### src/rtl/core_pkg.sv
// Shared definitions for the write-back stage: opcodes, bubble encoding,
// FSM state type and the register-file write payload.
package core_pkg;

  localparam int unsigned SLOT_W = 32;
  localparam int unsigned XLEN   = 32;
  localparam int unsigned REG_AW = 5;
  localparam int unsigned OPC_W  = 6;

  localparam logic [OPC_W-1:0]  OP_LOAD     = 6'b010000;
  localparam logic [OPC_W-1:0]  OP_STORE    = 6'b010001;
  localparam logic [OPC_W-1:0]  OP_HALT     = 6'b111111;
  localparam logic [SLOT_W-1:0] BUBBLE_SLOT = {3'b111, 29'b0};

  typedef enum logic {
    RUN    = 1'b0,
    HALTED = 1'b1
  } wb_state_t;

  // One register-file write port
  typedef struct packed {
    logic              we;
    logic [REG_AW-1:0] addr;
    logic [XLEN-1:0]   data;
  } wb_port_t;

  // A slot carries work unless it is exactly the bubble pattern
  function automatic logic slot_valid(input logic [SLOT_W-1:0] slot);
    return slot != BUBBLE_SLOT;
  endfunction

endpackage

### src/rtl/wb_lane.sv
// One write-back slot: valid decode, halt detect, write-data select and
// write-enable generation. Purely combinational.
// Ports:
//   i_slot      slot instruction word
//   i_mem_data  BRAM half aligned with this slot (used on loads)
//   i_alt_data  data used when the slot is not a load
//   i_rt        destination register
//   i_rt_flag   slot writes a register
//   i_run       stage is in RUN state
//   o_valid_c   slot is not a bubble
//   o_halt_c    slot is a valid HALT
//   o_wr_c      selected write (before collision resolution)
module wb_lane
  import core_pkg::*;
(
  input  logic [SLOT_W-1:0] i_slot,
  input  logic [XLEN-1:0]   i_mem_data,
  input  logic [XLEN-1:0]   i_alt_data,
  input  logic [REG_AW-1:0] i_rt,
  input  logic              i_rt_flag,
  input  logic              i_run,
  output logic              o_valid_c,
  output logic              o_halt_c,
  output wb_port_t          o_wr_c
);

  logic [OPC_W-1:0] w_opcode;
  logic             w_is_load;

  // Decode and select; register 0 is never a write target
  always_comb begin
    w_opcode    = i_slot[SLOT_W-1 -: OPC_W];
    w_is_load   = (w_opcode == OP_LOAD);
    o_valid_c   = slot_valid(i_slot);
    o_halt_c    = o_valid_c & (w_opcode == OP_HALT);
    o_wr_c.we   = o_valid_c & i_rt_flag & (i_rt != '0) & i_run;
    o_wr_c.addr = i_rt;
    o_wr_c.data = w_is_load ? i_mem_data : i_alt_data;
  end

endmodule

### config.mk
export PLATFORM = asap7
export DESIGN_NAME = wb_lane
export DESIGN_NICKNAME = d
export VERILOG_FILES = /design/src/rtl/core_pkg.sv /design/src/rtl/wb_lane.sv
export SDC_FILE = /design/constraint.sdc
export NUM_CORES = 1
export LEC_CHECK = 0
export BUFFER_PORTS_ARGS = -buffer_cell BUFx2_ASAP7_75t_R
export CAP_MARGIN = 20
export CORE_ASPECT_RATIO = 1.1
export CORE_MARGIN = 1.5
export CORE_UTILIZATION = 29
export CORNER = BC
export DETAILED_ROUTE_END_ITERATION = 8
export PLACE_DENSITY = 0.95
export SYNTH_ARGS = -nofsm -noshare
export SYNTH_HDL_FRONTEND = slang
export SYNTH_SLANG_ARGS = --single-unit
### constraint.sdc
# times in ps, capacitances in fF
create_clock -name vclk -period 393
set_input_delay 78.6 -clock vclk [all_inputs]
set_output_delay 78.6 -clock vclk [all_outputs]
set_load 0.5 [all_outputs]
==> flow_summary_export.csv, run 1 <==
group,metric,value,unit
status,status,"complete, no violations",
pwr,ir_drop,0.00110,V
cells_and_area,stdcell_area,19.4,sq um
synthesis,ys.warnings.count,1,
die,core_area,27.7,sq um
synthesis,synth_compound_area_share,33.9,%
place,io_buffers,143,
sta,period_share,78.1,%
synthesis,synth_simple_gate_area_share,55.6,%
worst_setup_path,crit_path_max_fanout,32,
synthesis,synth_area_leaders,"AND2x2 33%, AO21x1 28%, OR4x1 8.4%",
sta,min_period,307,ps
die,start_util,30.6,%
synthesis,syn_inst,94,
cells_and_area,n_fill_cell,168,
global_routing,grt_pass1_vias,1567,
synthesis,synth_top_area_share,33.0,%
cts,postCtsSetupBuffers,0,
drt,wl_per_cell,1.86,microns
run,drv_cap,0,
die,rows,20,
place,dpl_cell_area,19.4,sq um
synthesis,netlist_area,8.47,sq um
die,ioPinCount,143,
global_routing,track_usage,8.01,%
pwr,p_leak,12.5,nW
drt,drc,0,
sta,finalSetupTns,0,ps
cells_and_area,drive_gt1_share,80.7,%
min_path,hp-class,"input port to output pin",
worst_setup_path,cp-end-kind,"output pin",
pwr,pwr_density_cell,2620,nW/um^2
sta,maxSlewHeadroom,82.5,%
worst_setup_path,required,314,ps
global_routing,grt_pass1_wl,745,microns
drt,drt-initial-drc-count,15,
sta,hold_viol,0,
synthesis,synth_top_area_cell,"AND2x2",
worst_setup_path,crit_start,"i_slot[28]",
drt,drt-total-wl,499,microns
sta,worst_pin_slew,55.9,ps
cells_and_area,antenna_cells,0,
worst_setup_path,cp.arrival,228,ps
synthesis,synth-adder-area-share,0,%
synthesis,synth_comb_area_leader,"simple AND/OR/NAND/NOR gates",
drt,vias,1471,
place,dp_hpwl,475,microns
cells_and_area,area_growth,129,%
cells_and_area,num-clock-buffers,0,
worst_setup_path,path_class,"input port to output pin",
drt,dr.pass1.iters,4,
cts,ctsHoldBuffers,0,
synthesis,synth_cell_types,15,
global_routing,grt_max_degree,33,
worst_setup_path,startpoint_type,"input port",
sta,rsz0062_at_grt,"false",
synthesis,synth-seq-area-share,0,%
global_routing,grt_overflow_total,0,
die,die_area,70.7,sq um
synthesis,synth_xor_area_share,0,%
die,die_w,8.15,microns
sta,fmax,3.26,GHz
cts,cts_resized,0,
die,die_h,8.67,microns
sta,drv_slew,0,
cells_and_area,design.seq.count,0,
sta,setup_viol,0,
synthesis,syn_area_per_cell,0.0901,sq um
min_path,hp-start,"i_rt[2]",
cells_and_area,regArea,0,sq um
drt,viasPerCell,5.49,
cells_and_area,nNetsFinal,333,
drt,ant_nets,0,
synthesis,synth_nets,197,
place,gp_congestion,0.581,
[cell usage after synthesis]
cell type,instances
AO21x1,27
BUFx3,3
AO21x2,5
AND2x2,32
INVx1,1
AND4x1,1
NOR3x1,1
BUFx2,8
OR5x1,4
OR4x1,7
AND3x1,1
NAND2x1,1
OR2x2,1
AND4x2,1
OR3x1,1
[power by group]
group | internal (W) | leakage, nW | switching, W
Clock | 0 | 0 | 0
Sequential | 0 | 0 | 0
Combinational | 0.0000369 | 12.5 | 0.0000139
[kinds of logic after synthesis]
family | Yosys count
compound gates | 32
simple gates | 50
buf+inv | 12
[critical path, cell delays in order]
cell and delay [ps]:
BUFx2 12, OR2x2 18, OR5x1 32, BUFx3 27, AND2x2 23, AO21x2 17
BUFx2 13
[layout make-up]
| cell class | count | area, sq um | area share [%] |
|---|---|---|---|
| Timing Repair Buffer | 145 | 10.6 | 54.7 |
| Tap cell | 40 | 1.17 | 6.02 |
| Multi-Input combinational cell | 82 | 7.58 | 39.1 |
| Inverter | 1 | 0.0437 | 0.226 |
[cells in the final DEF (no fill, tap or decap), drive strengths merged]
| cell | count |
|---|---|
| AND2 | 32 |
| OR5 | 4 |
| INV | 1 |
| AND3 | 1 |
| BUF | 145 |
| NAND2 | 1 |
| OR3 | 1 |
| OR4 | 7 |
| AND4 | 2 |
| AO21 | 32 |
| OR2 | 1 |
| NOR3 | 1 |
[routing by layer]
metal / GRT usage [%] / routed length (microns)
M7: 0 / 0
M6: 0 / 0
M5: 4.49 / 56
M4: 6.60 / 102
M3: 15.0 / 194
M2: 13.6 / 146
[path summary, 6_finish.rpt]
check	end	depth (start not counted)
worst max-delay path	o_wr_c[29]	7
worst min-delay path	o_wr_c[34]	2
[stage by stage]
step                      setup slack (ps)  power [W]  hold WS [ps]  std cells  utilization, %
after detailed placement              87.8  0.0000512           180        268            70.0
after floorplan                        124  0.0000181           165         94               -
after global routing                  82.3  0.0000531           181        268            70.0
final                                 86.1  0.0000508           180        268            70.0
after CTS                             87.9  0.0000513           180        268            70.0
after global placement                89.1  0.0000506           180        268            70.0
(Power assumes the default switching activity.)
==> run 2, diff against run 1 <==
- CORE_UTILIZATION: 29 -> 24
- PLACE_DENSITY: 0.95 -> 0.85
- clock period: 393 -> 260 ps (I/O delays scaled with it)
==> run 2 against run 1 <==
Setup slack worse by 74 ps. Wire length up 1.2%. Combinational power up 52%. Critical path type unchanged. Largest power group unchanged.
==> flow_summary_export.csv, run 2 (synthesized netlist as in run 1, its figures left out) <==
group,metric,value,unit
cells_and_area,area_growth,132,%
pwr,ir_drop,0.00195,V
drt,dr.pass1.iters,2,
sta,worst_pin_slew,36.6,ps
die,start_util,25.4,%
pwr,switching_share,27.5,%
worst_setup_path,crit_path_max_fanout,32,
worst_setup_path,crit_start,"i_slot[28]",
worst_setup_path,crit_chain,"BUFx2 -> OR2x2 -> OR5x1 -> BUFx6f -> AND2x2 -> AO21x1 -> BUFx2",
pwr,p_seq_share,0,%
cells_and_area,n_fill_cell,206,
cells_and_area,num-clock-buffers,0,
cells_and_area,nNetsFinal,334,
die,die_w,8.66,microns
sta,finalSetupTns,0,ps
run,drv_cap,0,
drt,ant_nets,0,
die,die_area,80.0,sq um
sta,period_share,95.2,%
cells_and_area,drive_gt1_share,80.8,%
worst_setup_path,cp.arrival,195,ps
drt,drt-total-wl,505,microns
worst_setup_path,required,208,ps
worst_setup_path,critPathMostFrequentCell,"BUFx2",
sta,rsz0062_at_grt,"false",
cells_and_area,design.seq.count,0,
cells_and_area,regArea,0,sq um
sta,maxSlewHeadroom,88.6,%
sta,fmax,4.04,GHz
pwr,report.power.total,0.0000773,W
drt,drc,0,
pwr,pwr_density_cell,3930,nW/um^2
cts,cts_resized,0,
worst_setup_path,cp-end-kind,"output pin",
global_routing,track_usage,7.23,%
cells_and_area,stdcell_area,19.7,sq um
place,dp_hpwl,480,microns
worst_setup_path,path_class,"input port to output pin",
pwr,pwr-share-comb,100.0,%
worst_setup_path,cp_slowest_cell,"OR5x1",
sta,holdWs,127,ps
die,ioPinCount,143,
die,core_area,33.4,sq um
drt,wl_per_cell,1.85,microns
global_routing,grt_pass1_vias,1560,
cells_and_area,final_common_cell,"BUFx2",
drt,vias,1462,
cts,ctsHoldBuffers,0,
pwr,pwr-share-clk,0,%
global_routing,grt_max_degree,33,
pwr,p_leak,12.7,nW
min_path,worstHoldEndpoint,"o_wr_c[35]",
die,die_h,9.23,microns
place,io_buffers,143,
sta,setup_viol,0,
status,status,"complete, no violations",
sta,drv_slew,0,
place,dpl_cell_area,19.7,sq um
worst_setup_path,startpoint_type,"input port",
sta,hold_viol,0,
sta,min_period,247,ps
global_routing,grt_pass1_wl,772,microns
die,rows,22,
min_path,hp-class,"input port to output pin",
pwr,p_int,0.0000560,W
min_path,hold_path_depth,2,
cts,postCtsSetupBuffers,0,
pwr,p_switching,0.0000213,W
cells_and_area,antenna_cells,0,
drt,drt-initial-drc-count,21,
global_routing,grt_overflow_total,0,
worst_setup_path,slowest_delay,35,ps
place,gp_congestion,0.603,
drt,viasPerCell,5.36,
min_path,hp-start,"i_rt[3]",
cells_and_area,layout_common_cells,"143 x BUFx2, 32 x AND2x2, 27 x AO21x1",
-- run 2: how the worst max path moves through the flow --
stage	cells after the start	slack [ps]	to
global placement	7	18	o_wr_c[28]
detailed placement	7	17	o_wr_c[0]
global route	7	9	o_wr_c[31]
floorplan	5	44	o_wr_c[0]
finish	7	13	o_wr_c[31]
CTS	7	17	o_wr_c[0]
-- run 2: layout make-up --
cell class | count | area, sq um | area share [%]
Timing Repair Buffer | 146 | 10.7 | 54.7
Tap cell | 44 | 1.28 | 6.53
Inverter | 1 | 0.0437 | 0.223
Multi-Input combinational cell | 82 | 7.58 | 38.6
-- run 2: worst max-delay path, delay by kind of cell --
family / cells / cell delay (ps)
AOI/OAI and AO/OA: 1 / 15
buffers and inverters: 3 / 45
and+or+nand+nor: 3 / 74
-- run 2: per-stage QoR --
stage                     cells  util [%]  worst slack (ps)
after floorplan              94         -              44.1
after global placement      273      58.9              18.3
after detailed placement    273      58.9              17.4
after CTS                   273      58.9              17.5
after global routing        273      58.9              8.97
final                       273      58.9              12.5
-- run 2: layer usage --
metal  GRT usage, %  up-vias  wire length, microns
M4             6.39       60                   106
M2             12.5      640                   152
M5             4.65        0                    62
M1                -      605                     -
M7                0        -                     0
M6                0        0                     0
M3             12.4      157                   183
-- run 2: power groups by stage --
stage | Clock, W | Combinational [W] | Sequential, W
global route | 0 | 0.0000808 | 0
global placement | 0 | 0.0000768 | 0
detailed placement | 0 | 0.0000779 | 0
finish | 0 | 0.0000773 | 0
CTS | 0 | 0.0000780 | 0
floorplan | 0 | 0.0000273 | 0
